==> src/rtl/hd_pkg.sv <==
// Shared types and controller constants for the serial-capture block.
package hd_pkg;

    localparam int STATE_W = 2;

    typedef enum logic [STATE_W-1:0] {
        ST_IDLE  = 2'd0,
        ST_SHIFT = 2'd1,
        ST_DRAIN = 2'd2,
        ST_DONE  = 2'd3
    } state_e;

    // Shift microstep R + R + CIN: ALU function, mode and carry-in the
    // controller drives while shift_req is high.
    localparam logic [3:0] SHIFT_ALU_S = 4'b1001;
    localparam logic       SHIFT_ALU_M = 1'b0;
    localparam logic       SHIFT_CIN   = 1'b1;

    // Source/destination select for the shift microstep (R3 onto itself).
    localparam logic [3:0] SHIFT_SEL   = 4'b1111;

endpackage

==> src/rtl/hd_slot_bank.sv <==
// DEPTH x WIDTH capture slots: single write port, bulk clear, safe readout.
module hd_slot_bank #(
    parameter int WIDTH  = 8,
    parameter int DEPTH  = 4,
    parameter int SLOT_W = 2
) (
    input  logic              clk_i,
    input  logic              rst_i,
    input  logic              we_i,
    input  logic [SLOT_W-1:0] waddr_i,
    input  logic [WIDTH-1:0]  wdata_i,
    input  logic              clear_all_i,
    input  logic [SLOT_W-1:0] raddr_i,
    output logic [WIDTH-1:0]  rdata_o
);

    logic [WIDTH-1:0] mem_q [DEPTH];

    // Slot update: the addressed write beats clear_all; an out-of-range
    // write address matches no slot and is dropped.
    always_ff @(posedge clk_i) begin
        for (int i = 0; i < DEPTH; i++) begin
            if (rst_i) begin
                mem_q[i] <= '0;
            end else if (we_i && (waddr_i == SLOT_W'(i))) begin
                mem_q[i] <= wdata_i;
            end else if (clear_all_i) begin
                mem_q[i] <= '0;
            end
        end
    end

    // Readout mux; addresses with no backing slot read as zero.
    always_comb begin
        rdata_o = '0;
        for (int i = 0; i < DEPTH; i++) begin
            if (raddr_i == SLOT_W'(i)) begin
                rdata_o = mem_q[i];
            end
        end
    end

endmodule

==> src/rtl/hd_serial_capture.sv <==
// Serial capture sequencer: drives WIDTH shift microsteps, samples the
// carry after each, assembles a word and commits it into one slot.
//
// Handshake: start is a request with no ready; it is taken only in IDLE
// and is dropped (not queued) in any other state. slot and lsb_first are
// latched with the accepted start. done (with stop) is a one-cycle pulse
// in the cycle after the commit edge; start is taken again the cycle after.
module hd_serial_capture
    import hd_pkg::*;
#(
    parameter int WIDTH  = 8,
    parameter int DEPTH  = 4,
    parameter int SLOT_W = (DEPTH > 1) ? $clog2(DEPTH) : 1,
    parameter int CNT_W  = $clog2(WIDTH + 1)
) (
    input  logic               T3,
    input  logic               CLR,
    input  logic               start,
    input  logic [SLOT_W-1:0]  slot,
    input  logic               lsb_first,
    input  logic               C,
    input  logic               clear_all,
    input  logic [SLOT_W-1:0]  rd_slot,
    output logic               shift_req,
    output logic               stop,
    output logic               busy,
    output logic               done,
    output logic [CNT_W-1:0]   count,
    output logic [WIDTH-1:0]   disp_data,
    output logic [STATE_W-1:0] dbg_state
);

    state_e              state_q;
    logic [CNT_W-1:0]    beat_q;
    logic [CNT_W-1:0]    count_q;
    logic [WIDTH-1:0]    buf_q;
    logic [WIDTH-1:0]    buf_d;
    logic [SLOT_W-1:0]   slot_q;
    logic                lsb_q;
    logic                shift_req_q;
    logic                stop_q;
    logic                busy_q;
    logic                done_q;
    logic                cap_en;
    logic                commit;
    logic [CNT_W-1:0]    bit_idx;

    // Capture path: C lags its shift by one cycle, so beat 0 captures
    // nothing and DRAIN picks up the last bit. The commit writes buf_d so
    // that final bit lands in the slot on the same edge.
    always_comb begin
        cap_en  = ((state_q == ST_SHIFT) && (beat_q != '0)) || (state_q == ST_DRAIN);
        commit  = (state_q == ST_DRAIN);
        bit_idx = lsb_q ? count_q : (CNT_W'(WIDTH - 1) - count_q);
        buf_d   = buf_q;
        if (cap_en) begin
            for (int i = 0; i < WIDTH; i++) begin
                if (CNT_W'(i) == bit_idx) begin
                    buf_d[i] = C;
                end
            end
        end
    end

    // Sequencer FSM with registered handshake outputs.
    always_ff @(posedge T3) begin
        if (CLR) begin
            state_q     <= ST_IDLE;
            beat_q      <= '0;
            count_q     <= '0;
            buf_q       <= '0;
            slot_q      <= '0;
            lsb_q       <= 1'b0;
            shift_req_q <= 1'b0;
            stop_q      <= 1'b0;
            busy_q      <= 1'b0;
            done_q      <= 1'b0;
        end else begin
            done_q <= 1'b0;
            stop_q <= 1'b0;
            buf_q  <= buf_d;
            if (cap_en) begin
                count_q <= count_q + CNT_W'(1);
            end
            case (state_q)
                ST_IDLE: begin
                    if (start) begin
                        state_q     <= ST_SHIFT;
                        slot_q      <= slot;
                        lsb_q       <= lsb_first;
                        count_q     <= '0;
                        buf_q       <= '0;
                        beat_q      <= '0;
                        shift_req_q <= 1'b1;
                        busy_q      <= 1'b1;
                    end
                end
                ST_SHIFT: begin
                    beat_q <= beat_q + CNT_W'(1);
                    if (beat_q == CNT_W'(WIDTH - 1)) begin
                        state_q     <= ST_DRAIN;
                        shift_req_q <= 1'b0;
                    end
                end
                ST_DRAIN: begin
                    state_q <= ST_DONE;
                    busy_q  <= 1'b0;
                    done_q  <= 1'b1;
                    stop_q  <= 1'b1;
                end
                ST_DONE: begin
                    state_q <= ST_IDLE;
                    count_q <= '0;
                end
                default: begin
                    state_q <= ST_IDLE;
                end
            endcase
        end
    end

    hd_slot_bank #(
        .WIDTH  (WIDTH),
        .DEPTH  (DEPTH),
        .SLOT_W (SLOT_W)
    ) u_bank (
        .clk_i       (T3),
        .rst_i       (CLR),
        .we_i        (commit),
        .waddr_i     (slot_q),
        .wdata_i     (buf_d),
        .clear_all_i (clear_all),
        .raddr_i     (rd_slot),
        .rdata_o     (disp_data)
    );

    assign shift_req = shift_req_q;
    assign stop      = stop_q;
    assign busy      = busy_q;
    assign done      = done_q;
    assign count     = count_q;
    assign dbg_state = state_q;

endmodule

==> config.mk <==
export PLATFORM = asap7
export DESIGN_NAME = hd_serial_capture
export DESIGN_NICKNAME = d
export VERILOG_FILES = /design/src/rtl/hd_pkg.sv /design/src/rtl/hd_slot_bank.sv /design/src/rtl/hd_serial_capture.sv
export SDC_FILE = /design/constraint.sdc
export NUM_CORES = 1
export LEC_CHECK = 0
export BUFFER_PORTS_ARGS = -buffer_cell BUFx4_ASAP7_75t_R
export CORE_MARGIN = 1.2
export CORE_UTILIZATION = 55
export CORNER = WC
export CTS_CLUSTER_SIZE = 8
export DETAILED_ROUTE_END_ITERATION = 8
export PLACE_DENSITY = 0.8
export SYNTH_ARGS = -nofsm -noshare
export SYNTH_HDL_FRONTEND = slang
export SYNTH_SLANG_ARGS = --single-unit
==> constraint.sdc <==
# times in ps, capacitances in fF
create_clock -name T3 -period 965 [get_ports T3]
set_clock_uncertainty 20 [all_clocks]
set_input_delay 48.25 -clock T3 [delete_from_list [all_inputs] [get_ports T3]]
set_output_delay 48.25 -clock T3 [all_outputs]
set_load 2 [all_outputs]
* Word level (Yosys, flattened, before mapping)
Memories as Yosys holds them, arrays and structs flattened.
Index checks and enable logic that the tools add are counted.
** Storage, ports and cells
- Bits in registers :: 24
- Memory bits (writable) :: 32
- Input bits :: 10
- Output and inout port bits :: 18
- Logic and storage cells :: 122
- Memories :: 1
** Cells by class
- Add/sub/neg operators :: 3
- Eq/ne operators :: 19
- Mux-type cells :: 64
- Bitwise logic cells :: 8
- Reduce and logical (&&, ||, !) cells :: 18
** Memories
- u_bank.mem_q :: depth 4, width 8, read ports 4, clocked after memory_dff 0, wr ports 4, line hd_slot_bank.sv:17 : logic [WIDTH-1:0] mem_q [DEPTH];
** Operators with widths (count)
- 2-to-1 mux 8 bit :: 15
- 2-to-1 mux 1 bit :: 38
- equality test 3 x 4 -> 1 bit (first input constant) :: 4
- 2-to-1 mux 4 bit :: 4
- one-hot mux 4 bit (2 select lines) :: 2
- equality test 2 bit (second input constant) :: 6
- adder 4 x 1 -> 4 bit (second input constant) :: 2
- equality test 2 x 4 -> 1 bit (first input constant) :: 2
- bitwise OR 1 bit :: 8
- one-hot mux 2 bit (4 select lines) :: 1
- AND reduction 2 bit :: 4
- equality test 2 x 1 -> 1 bit (second input constant) :: 3
- zero test 2 bit :: 3
- logical AND 1 bit :: 5
- equality test 1 x 4 -> 1 bit (first input constant) :: 1
- equality test 4 x 3 -> 1 bit (second input constant) :: 1
- zero test 4 bit :: 1
- 2-to-1 mux 2 bit :: 2
- one-hot mux 1 bit (2 select lines) :: 2
- nonzero test 2 bit :: 2
- nonzero test 4 bit :: 1
- subtractor 3 x 4 -> 4 bit (first input constant) :: 1
- AND reduction 3 bit :: 1
- inequality test 2 x 1 -> 1 bit (second input constant) :: 1
- 2 further kinds :: 2

* Longest topological paths before layout
Gate-level depths: netlist of the first run.
- Depth after elaboration :: 7
- Depth in mapped cells :: 7
- Depth with buffers taken out :: 5

* Hierarchy
A second synthesis of the first run with hierarchy kept.
** Unflattened totals
- Cells, all modules :: 339
- Area, all modules :: 41.553 um2
** Modules (own cells, without submodules)
- hd_slot_bank :: instances 1, cells each 190, area each 22.759 um2, sequential area each 9.331 um2
- hd_serial_capture :: instances 1, cells each 149, area each 18.794 um2, sequential area each 6.998 um2

* Worst setup path after synthesis of the first run
No wires, ideal clock.
- Path type :: reg-to-reg
- From :: reg beat_q[3]
- To :: mem u_bank.mem_q[2][0]
- Library setup time :: 8.2 ps
- Arrival :: 377.3 ps
- Data required time :: 936.8 ps
- Setup slack :: 559.5 ps
- Stages on the path, launching flop included :: 7
- Path buffers :: 1
- Period minus slack after synthesis :: 405.5 ps
- Cell sequence :: DFFHQNx1 -> AND4x2 -> OR3x2 -> AO221x1 -> OR2x2 -> AO32x1 -> BUFx3
** RTL lines
- from (decl) :: line hd_serial_capture.sv:34 : logic [CNT_W-1:0] beat_q;
- from (signal assigned) :: line hd_serial_capture.sv:99 : beat_q <= beat_q + CNT_W'(1);
- to (decl) :: line hd_slot_bank.sv:17

==> results of run 1 <==
==> layer usage <==
metal | vias to the layer above | global-route usage (%) | routed length, µm | part of all wire [%]
M1 | 1138 | - | - | -
M2 | 1499 | 16.1 | 277 | 39
M3 | 138 | 14.2 | 349 | 49
M4 | 24 | 2.16 | 68 | 9.5
M5 | 0 | 1.71 | 21 | 2.9
M6 | 0 | 0 | 0 | 0
M7 | - | 0 | 0 | 0
==> metrics by stage <==
step / hold slack [ps] / utilization, % / std cells
floorplan: 54.8 / - / 341
global placement: 56.9 / 58.9 / 386
detailed placement: 57.7 / 58.9 / 386
CTS: 5.57 / 61.0 / 400
global route: 5.92 / 61.0 / 400
finish: 7.43 / 61.0 / 400
==> synth_stat cells <==
library cell	number	share of area, %
DFFHQNx1	56	39
INVx1	49	5.1
AO32x1	24	6.6
AO21x1	23	4.7
BUFx3	23	4.7
NAND2x1	22	4.5
AND3x1	16	3.3
BUFx2	15	2.6
OA211x2	15	4.1
NOR2x1	14	2.9
OA21x2	13	3.1
OR3x1	12	2.5
OAI22x1	8	2.8
OR2x2	7	1.4
AND2x2	6	1.2
AO221x1	5	1.7
BUFx6f	4	1.4
INVx2	4	0.55
AOI21x1	3	0.83
OAI21x1	3	0.83
AND4x2	2	0.55
NOR3x1	2	0.76
OR4x1	2	0.48
OR4x2	2	0.55
XNOR2x2	2	0.76
AO21x2	1	0.24
AOI211x1	1	0.41
AOI221x1	1	0.48
BUFx12f	1	0.62
BUFx4f	1	0.28
INVx8	1	0.34
OR3x2	1	0.24
XNOR2x1	1	0.41
XOR2x2	1	0.38
==> repair_timing <==
item                                   CTS  global route
resized for setup                        0             0
hold buffers                             6             0
endpoints found under the hold margin   12             0
==> worst min-delay path, cell delays in order <==
cell and delay, ps:
BUFx2 19, BUFx4 37, INVx2 20, AND3x1 27
==> final cells by class <==
| class | count | share of cell area [%] |
|---|---|---|
| repair buffers | 33 | 7.19 |
| well taps | 62 | 4.07 |
| clock inverters | 1 | 0.164 |
| inverters | 54 | 5.68 |
| multi-input cells | 187 | 43.8 |
| clock buffers | 7 | 2.27 |
| flip-flops and latches | 56 | 36.8 |
==> flip-flops by register name, indices dropped and copies added, names as in the netlist <==
| signal | count |
|---|---|
| done | 1 |
| buf_q | 8 |
| u_bank.mem_q | 32 |
| lsb_q | 1 |
| beat_q | 4 |
| count | 4 |
| shift_req | 1 |
| slot_q | 2 |
| busy | 1 |
| dbg_state | 2 |
==> where the power goes <==
| group | switching, W | leakage, nW | internal [W] | total [W] |
|---|---|---|---|---|
| clock network | 0.0000171 | 19.9 | 0.0000162 | 0.0000333 |
| logic | 0.00000932 | 398 | 0.00000778 | 0.0000175 |
| registers | 0.00000214 | 143 | 0.0000557 | 0.0000580 |
==> kinds of logic (layout without fill, tap and decap cells) <==
group	Yosys count	count (layout)	share of synthesized area, %
buf+inv	98	95	15.6
simple gates	86	86	18.5
compound gates	97	97	25.9
flops	56	56	38.5
xor+xnor	4	4	1.55
==> worst max-delay path by stage <==
stage,slack [ps],start,end,depth (start not counted)
2_1_floorplan,559,beat_q[3],u_bank.mem_q[2][0],6
3_3_place_gp,501,dbg_state[1],u_bank.mem_q[3][0],5
4_1_cts,474,dbg_state[1],u_bank.mem_q[0][4],5
6_report,472,dbg_state[1],u_bank.mem_q[0][4],5
3_5_place_dp,496,dbg_state[1],u_bank.mem_q[0][4],5
5_1_grt,456,dbg_state[1],u_bank.mem_q[0][4],5
==> key figures, run 1 <==
Run status
  • Status: finished clean

Clock tree
  • TritonCTS buffer count: 5
  • Skew-Pair Late Insertion Delay: approximately 89 ps
  • CTS root buf: BUFx2
  • Post-CTS setup buffer count: 0
  • Clk sinks: 56
  • CTS tree: built
  • Clock-pin slew on the worst setup and hold paths: approximately 77 ps
  • Longest Clk Path Bufs: 2
  • H-tree level count: 2

Power
  • Total power: 0.000109 W
  • Peak supply drop: around 0.001 V
  • PD cells: 2450 mW/mm²
  • Static leakage: between 500 and 600 nW

Min path
  • Hold path startpoint: CLR
  • Hold EP: busy
  • Hold path cells: 4
  • Hold WC Path Type: in2reg

Worst setup path
  • Crit-path slowest cell: DFFHQNx1
  • WP data arrival: 539 ps
  • Reg-to-reg slack, setup: roughly 470 ps
  • Startpoint types: flip-flop
  • Crit Path Category: reg2reg
  • Buf/Inv on CP: 1
  • RR Startpoint: dbg_state[1]
  • CP Capture Type: flip-flop
  • RR Endpoint: u_bank.mem_q[0][4]
  • Critical path's most frequent cell: NAND2x1
  • Worst Reg-to-Reg Cells: 5
  • Crit-path max FO: 16
  • Worst path max stage delay: approximately 150 ps
  • Worst path required time: approximately 1000 ps
  • CP top delay family: flip-flops
  • Critical path, cell by cell: INVx8 > NAND2x1 > AOI221x1 > NAND2x1 > AO32x1

Logic synthesis
  • Mapped Area: 42.4 µm²
  • Register bit total from synthesis: between 50 and 60
  • Syn Area/Cell: ~0.12 µm²
  • Yosys warning total: 1
  • Yosys cell types: 34
  • Syn nets: between 300 and 400
  • Post-Syn Instances: between 300 and 400
  • Register area share after synthesis: 38.5%

Layout
  • Multi-input logic area: around 19 µm²
  • Commonest cells after routing, fill and taps aside: 56 x DFFHQNx1, 49 x INVx1, 27 x BUFx4
  • FF/Latch Area: between 15 and 20 µm²
  • Nets: between 300 and 400
  • Area growth, synth to finish: 4.75%
  • Share of layout cells above drive strength 1: 28.4%
  • Finished Cell Area: 44.4 µm²
  • Most common cell after layout, fill and taps aside: DFFHQNx1
  • Fillers: 390
  • ANT cells: 0

Placement
  • Port Buffers: 27
  • DP Area: around 43 µm²
  • Worst slack, placed: 496 ps
  • Detailed Place HPWL: slightly above 500 µm
  • Final GP Congestion: ~0.54

Route
  • Total Wirelength: between 700 and 800 µm
  • Avg WL per Cell: approximately 1.8 µm
  • Residual DRC count: 0
  • DR vias/cell: 7.00
  • Routed Antenna Nets: 0
  • Drt first pass iters: 4
  • DR vias: between 2000 and 3000
  • DR iter-0 viols: 98

Timing
  • Final min period: 493 ps
  • Tightest Pin Transition: roughly 180 ps
  • Final setup margin: between 400 and 500 ps
  • Period utilization: approximately half
  • Rel. slew slack: approximately 44%
  • Pins Over Slew Limit: 0
  • Final setup viols: 0
  • TNS Setup: 0 ps
  • RSZ-0062 raised after global routing: false
  • Fmax: roughly 2 GHz
  • Final Hold Viols: 0

Global route
  • Total gr overflow: 0
  • Largest net degree at the start of global routing: 33
  • Total global-route track usage: under 10%
  • Vias in the first global route: 2562
  • First-pass GRT wire length: between 1000 and 1500 µm

Die
  • Core area: around 73 µm²
  • Die area: 125 µm²
  • Boundary pin count: 28
  • Die height: about 11 µm
  • Die width: ~11 µm
  • Starting Density: around three fifths
  • Cell Rows: 31

Run
  • Maximum Capacitance Violations: 0
(Power assumes the default switching activity.)
==> run 2: changes to the inputs <==
- ABC_AREA: default -> 1
- PLACE_DENSITY: 0.8 -> 0.83
- clock period: 965 -> 398 ps (I/O delays scaled with it)
==> run 2 against run 1 <==
Net effect: critical endpoint is now buf_q[0]; critical path depth increased by 3; die area increased by 10%; combinational power increased to 4.2 times the previous value; synthesized cell count increased by 11%; via count increased by 12%; clock power increased by 77%; core utilization increased by 5.7 points; flip-flop and latch count unchanged; hold slack improved by 0.42 ps; routed wire length increased by 12%; first-iteration DRC count decreased by 44%; global-route usage increased by 0.49 points; the flow now finishes with violations (negative setup slack).
==> key figures, run 2 <==
Logic synthesis
  • Top-count cell post-synth: NAND2x1
  • Cell taking the most area after synthesis: DFFHQNx1
  • Top cells by area, synth: DFFHQNx1 34%, NAND2x1 13%, OAI21x1 8.7%, NOR2x1 5.7%, INVx1 5.1%
  • Main synth FF type: DFFHQNx1
  • Commonest cells post-synth: 72 x NAND2x1, 56 x DFFHQNx1, 56 x INVx1
  • Syn Area/Cell: 0.126 µm²
  • Yosys warning total: 1
  • Register area share after synthesis: approximately 34%
  • Fraction of registers with async set/reset: 0%
  • Post-Syn Instances: 380
  • Syn nets: 390
  • Register bit total from synthesis: 56
  • Post-synth top area share: between 30% and 40%
  • Yosys cell types: 34
  • Mapped Area: between 40 and 50 µm²

Clock tree
  • CTS tree: built
  • CTS root buf: BUFx2
  • Clk sinks: 56
  • H-tree level count: 2
  • TritonCTS buffer count: 5
  • Skew-Pair Late Insertion Delay: between 90 and 100 ps
  • Clock-pin slew on the worst setup and hold paths: approximately 83 ps
  • Longest Clk Path Bufs: 2

Layout
  • Commonest cells after routing, fill and taps aside: 69 x NAND2x1, 56 x DFFHQNx1, 54 x INVx1
  • Finished Cell Area: roughly 57 µm²
  • ANT cells: 0
  • Top Registers: u_bank.mem_q x32, buf_q x8
  • Area growth, synth to finish: 18.4%
  • Nets: 459
  • Largest register FFs: 32
  • Reg with most FFs: u_bank.mem_q
  • Share of layout cells above drive strength 1: 35.1%
  • Most common cell after layout, fill and taps aside: NAND2x1

Worst setup path
  • WP data arrival: roughly 460 ps
  • Worst Reg-to-Reg Cells: 8
  • Crit path from: dbg_state[1]
  • Setup crit end: buf_q[0]
  • Critical path, cell by cell: BUFx3 > NAND2x2 > NAND2x2 > OAI21x1 > BUFx6f > NOR3x2 > NOR2x1 > NOR2x1
  • RR Startpoint: dbg_state[1]
  • Reg-to-reg slack, setup: -16 ps
  • Crit-path max FO: 5
  • Startpoint types: flip-flop
  • RR Endpoint: buf_q[0]
  • CP Capture Type: flip-flop
  • Crit Path Category: reg2reg
  • Worst path max stage delay: 118 ps
  • Crit-path slowest cell: DFFHQNx1
  • Worst path required time: around 450 ps

Timing
  • Final setup viols: 42
  • Final setup margin: -15.6 ps
  • Period utilization: 104%
  • Pins Over Slew Limit: 0
  • Rel. slew slack: 52.0%
  • RSZ-0062 raised after global routing: true
  • Tightest Pin Transition: around 150 ps
  • TNS Setup: -353 ps
  • Final Hold Viols: 0
  • Final min period: about 410 ps
  • Fmax: around 2.4 GHz

Power
  • Static leakage: about 730 nW
  • PD cells: around 4800 mW/mm²
  • Total power: between 0.0002 and 0.0003 W
  • Peak supply drop: 0.00161 V

Die
  • Die height: 11.7 µm
  • Cell Rows: 34
  • Starting Density: between 50% and 60%
  • Core area: around 85 µm²
  • Die area: about 140 µm²
  • Boundary pin count: 28
  • Die width: roughly 12 µm

Run status
  • Status: finished, violations left
  • Failing checks: negative setup slack

Placement
  • Final GP Congestion: 0.555
  • Detailed Place HPWL: 634 µm
  • Port Buffers: 27
  • DP Area: 54.2 µm²

Route
  • DR WL M4: 60 µm
  • WL M3: 407 µm
  • Drt first pass iters: 4
  • Routed Antenna Nets: 0
  • DR iter-0 viols: 55
  • Avg WL per Cell: between 1.5 and 2 µm
  • DR vias/cell: 6.07
  • Wl on M2: around 320 µm
  • Residual DRC count: 0
  • DR vias: between 3000 and 4000
  • Total Wirelength: 800 µm

Global route
  • Total gr overflow: 0
  • Vias in the first global route: approximately 3100
  • Largest net degree at the start of global routing: 19
  • First-pass GRT wire length: approximately 1400 µm
  • Total global-route track usage: under 10%

Run
  • Maximum Capacitance Violations: 0

Min path
  • Hold WC Path Type: in2reg
run 2: logic make-up (layout without fill, tap and decap cells):
kind of cell,Yosys count,count (layout),share of synthesized area (%)
AND/OR/NAND/NOR,154,154,34.2
AO/OA/AOI/OAI,86,86,20.8
buffers and inverters,79,149,9.23
flip-flops,56,56,34.0
XOR/XNOR,5,5,1.67
run 2: critical path: cells and delay by family, from the launching register on:
family / cells / cell delay (ps)
buf+inv: 2 / 89
simple gates: 5 / 127
compound gates: 1 / 34
flops: 1 / 118
run 2: power by group:
part / switching [W] / leakage [nW] / internal (W)
logic: 0.0000411 / 576 / 0.0000323
clock network: 0.0000445 / 9.31 / 0.0000144
registers: 0.00000237 / 143 / 0.000135
run 2: area by class of cell:
| type | instances | area [µm²] |
|---|---|---|
| Clock buffer | 5 | 0.365 |
| Clock inverter | 3 | 0.277 |
| Fill cell | 420 | 28.4 |
| Inverter | 64 | 3.00 |
| Multi-Input combinational cell | 245 | 27.4 |
| Sequential cell | 56 | 16.3 |
| Tap cell | 68 | 1.98 |
| Timing Repair Buffer | 77 | 7.48 |
run 2: what timing repair did:
item,CTS,global route
pin swaps,18,9
endpoints found under the setup margin,42,42
setup buffers,5,1
hold buffers,15,1
resized for setup,8,2
hold endpoints to repair,41,2
run 2: stage by stage:
stage	worst slack [ps]	std cells	util, %	hold WS, ps
after global placement	0.254	488	63.5	40.2
after detailed placement	-8.34	488	63.5	40.7
after global routing	-27.9	518	66.7	5.30
after CTS	-12.3	516	66.5	0.432
final	-15.6	518	66.7	7.85
after floorplan	0.325	380	-	17.0
run 2: worst min-delay path by stage:
| stage | slack [ps] | startpoint | endpoint | cells after the start |
|---|---|---|---|---|
| after CTS | 0.4 | clear_all | u_bank.mem_q[1][1] | 6 |
| after detailed placement | 41 | CLR | shift_req | 2 |
| after floorplan | 17 | lsb_first | lsb_q | 1 |
| after global placement | 40 | CLR | shift_req | 2 |
| after global routing | 5 | CLR | done | 5 |
| final | 8 | CLR | done | 5 |
run 2: routing by layer:
layer	track usage [%]	share of wire [%]	vias up
M1	-	-	1326
M2	16.7	40	1669
M3	16.0	51	132
M4	2.07	7.5	16
M5	1.65	2.0	0
M6	0	0	0
M7	0	0	-
==> run 3: changes to the inputs <==
- PLACE_DENSITY: 0.83 -> 0.82
- SYNTH_HIERARCHICAL: default -> 1
- SYNTH_MINIMUM_KEEP_SIZE: default -> 0
==> run 3 against run 2 <==
Net effect: sequential power barely moved; combinational power is 14% higher; power up 11%; hold slack lost 2.2 ps; via count is 7.0% higher; largest cell class unchanged; the flow still finishes with violations (negative setup slack); clock power grew 30%; cell area grew 10%; register-to-register slack worse by 6 ps.
==> key figures, run 3 <==
Layout
  • Largest register FFs: 32
  • Reg with most FFs: u_bank/mem_q
  • Top Registers: u_bank/mem_q x32, buf_q x8
  • ANT cells: 0
  • Most common cell after layout, fill and taps aside: NAND3x1
  • Commonest cells after routing, fill and taps aside: 65 x NAND3x1, 62 x INVx1, 57 x BUFx2
  • Share of layout cells above drive strength 1: 37.9%
  • Finished Cell Area: 62.8 µm²
  • Area growth, synth to finish: 21.0%
  • Nets: between 400 and 500

Route
  • Routed Antenna Nets: 0
  • DR iter-0 viols: 28
  • DR vias: approximately 3400
  • Total Wirelength: just under 900 µm
  • Drt first pass iters: 3
  • DR vias/cell: roughly 6.1
  • Avg WL per Cell: between 1.5 and 2 µm
  • Residual DRC count: 0

Die
  • Starting Density: a little under three fifths
  • Core area: ~91 µm²
  • Die width: around 12 µm
  • Boundary pin count: 28
  • Cell Rows: 35
  • Die height: 12.1 µm
  • Die area: roughly 150 µm²

Timing
  • Pins Over Slew Limit: 0
  • TNS Setup: -469 ps
  • Final setup viols: 35
  • Rel. slew slack: between 60 and 70%
  • Tightest Pin Transition: around 120 ps
  • Final Hold Viols: 0
  • Final setup margin: -21.9 ps
  • Fmax: roughly 2.4 GHz
  • Period utilization: 106%
  • RSZ-0062 raised after global routing: true
  • Final min period: around 420 ps

Placement
  • Detailed Place HPWL: between 600 and 700 µm
  • Port Buffers: 27
  • Final GP Congestion: about 0.55
  • DP Area: just under 60 µm²

Worst setup path
  • Crit-path max FO: 4
  • WP data arrival: between 400 and 500 ps
  • Crit Path Category: reg2reg
  • Worst path required time: 448 ps
  • CP Capture Type: flip-flop
  • RR Startpoint: lsb_q
  • Startpoint types: flip-flop
  • Crit path from: lsb_q

Logic synthesis
  • Yosys warning total: 33
  • Mapped Area: slightly above 50 µm²
  • Syn nets: ~400
  • Top-count cell post-synth: INVx1
  • Top cells by area, synth: DFFHQNx1 31%, NAND3x1 20%, NAND2x1 7.8%, INVx1 6.0%, OAI21x1 5.8%
  • Register area share after synthesis: 31.5%
  • Register bit total from synthesis: between 50 and 60
  • Post-synth top area share: 31.5%
  • Main synth FF type: DFFHQNx1
  • Syn Area/Cell: 0.134 µm²
  • Cell taking the most area after synthesis: DFFHQNx1
  • Yosys cell types: 31
  • Fraction of registers with async set/reset: 0%
  • Commonest cells post-synth: 71 x INVx1, 65 x NAND3x1, 56 x DFFHQNx1
  • Post-Syn Instances: between 300 and 400

Power
  • Clock share of power: roughly 26%
  • Static leakage: 778 nW
  • Peak supply drop: 0.00223 V
  • PD cells: between 4000 and 5000 mW/mm²
  • Comb power frac: ~28%
  • Flop pwr share: a little under half
  • Net Sw Frac: between 30% and 40%
  • Pint: 0.000205 W
  • Sw Pwr: a little over 0.00009 W

Min path
  • Hold path startpoint: C
  • Hold WC Path Type: in2reg

Run status
  • Status: finished, violations left
  • Failing checks: negative setup slack

Global route
  • Total gr overflow: 0
  • Largest net degree at the start of global routing: 17
  • First-pass GRT wire length: 1510 µm
  • Total global-route track usage: 7.68%
  • Vias in the first global route: 3293

Clock tree
  • CTS tree: built
  • Clk sinks: between 50 and 60
  • CTS root buf: BUFx2
  • Clock-pin slew on the worst setup and hold paths: about 79 ps
  • TritonCTS buffer count: 5
  • Skew-Pair Late Insertion Delay: 90 ps
  • H-tree level count: 2
  • Longest Clk Path Bufs: 2

Run
  • Maximum Capacitance Violations: 0
## run 3: changes by cell type after synthesis, moves of 10 or more
cell,change
INVx1,+15
AND3x1,-11
NOR2x1,-21
NAND3x1,+64
NAND2x1,-26
AOI22x1,+14
OAI21x1,-10
## run 3: path summary, 6_finish.rpt
| kind | end | slack [ps] | cells past startpoint |
|---|---|---|---|
| max | u_bank/mem_q[2][0] | -22 | 9 |
| min | buf_q[5] | 6 | 4 |
| max reg2reg | u_bank/mem_q[2][0] | -22 | 9 |
| min reg2reg | beat_q[1] | 86 | 2 |
## run 3: power groups by stage
stage / Sequential, W / Clock [W] / Combinational [W]
after detailed placement: 0.000144 / 0 / 0.0000738
final: 0.000138 / 0.0000767 / 0.0000843
after CTS: 0.000138 / 0.0000770 / 0.0000814
after global placement: 0.000144 / 0 / 0.0000733
after global routing: 0.000138 / 0.0000804 / 0.0000884
after floorplan: 0.000143 / 0 / 0.0000612
## run 3: stage by stage
stage | hold WS [ps] | power [W] | util, % | setup slack [ps] | instances
final | 5.65 | 0.000299 | 68.7 | -21.9 | 550
after global routing | 5.79 | 0.000307 | 68.7 | -37.6 | 550
after CTS | 3.47 | 0.000296 | 67.6 | -21.7 | 544
after detailed placement | 46.1 | 0.000218 | 64.1 | -17.4 | 509
after global placement | 46.2 | 0.000217 | 64.1 | -10.1 | 509
after floorplan | 17.0 | 0.000205 | - | -18.1 | 386
## run 3: final cells by class
| class | count | area [µm²] |
|---|---|---|
| flip-flops and latches | 56 | 16.3 |
| well taps | 70 | 2.04 |
| multi-input cells | 230 | 30.2 |
| inverters | 82 | 4.04 |
| fillers | 442 | 28.6 |
| repair buffers | 104 | 9.17 |
| clock buffers | 8 | 0.991 |
## run 3: layer usage
metal / wire length (µm) / vias to the layer above / global-route usage (%) / share of wire (%)
M1: - / 1404 / - / -
M2: 336 / 1835 / 16.9 / 38
M3: 469 / 111 / 16.7 / 53
M4: 62 / 14 / 2.31 / 7.1
M5: 9 / 0 / 0.970 / 1.0
M6: 0 / 0 / 0 / 0
M7: 0 / - / 0 / 0
## run 3: cell families (layout without fill, tap and decap cells)
| logic type | count (synthesis) | after routing | share of synthesized area, % |
|---|---|---|---|
| flops | 56 | 56 | 31.5 |
| compound gates | 72 | 72 | 16.7 |
| xor+xnor | 3 | 3 | 0.956 |
| simple gates | 155 | 155 | 39.3 |
| buf+inv | 100 | 194 | 11.6 |
## run 3: critical path, cell delays in order (launching register included)
cell	delay, ps
DFFHQNx1	103
BUFx3	41
XOR2x2	50
INVx2	23
NOR2x2	24
INVx2	26
OAI21x1	25
NAND2x2	40
NAND3x1	23
NAND2x1	25
## run 3: what timing repair did
action,CTS,global route
pin swaps,36,16
hold buffers,16,0
endpoints found under the hold margin,26,0
setup buffers,11,6
gates resized for setup,12,14
setup endpoints to repair,37,44
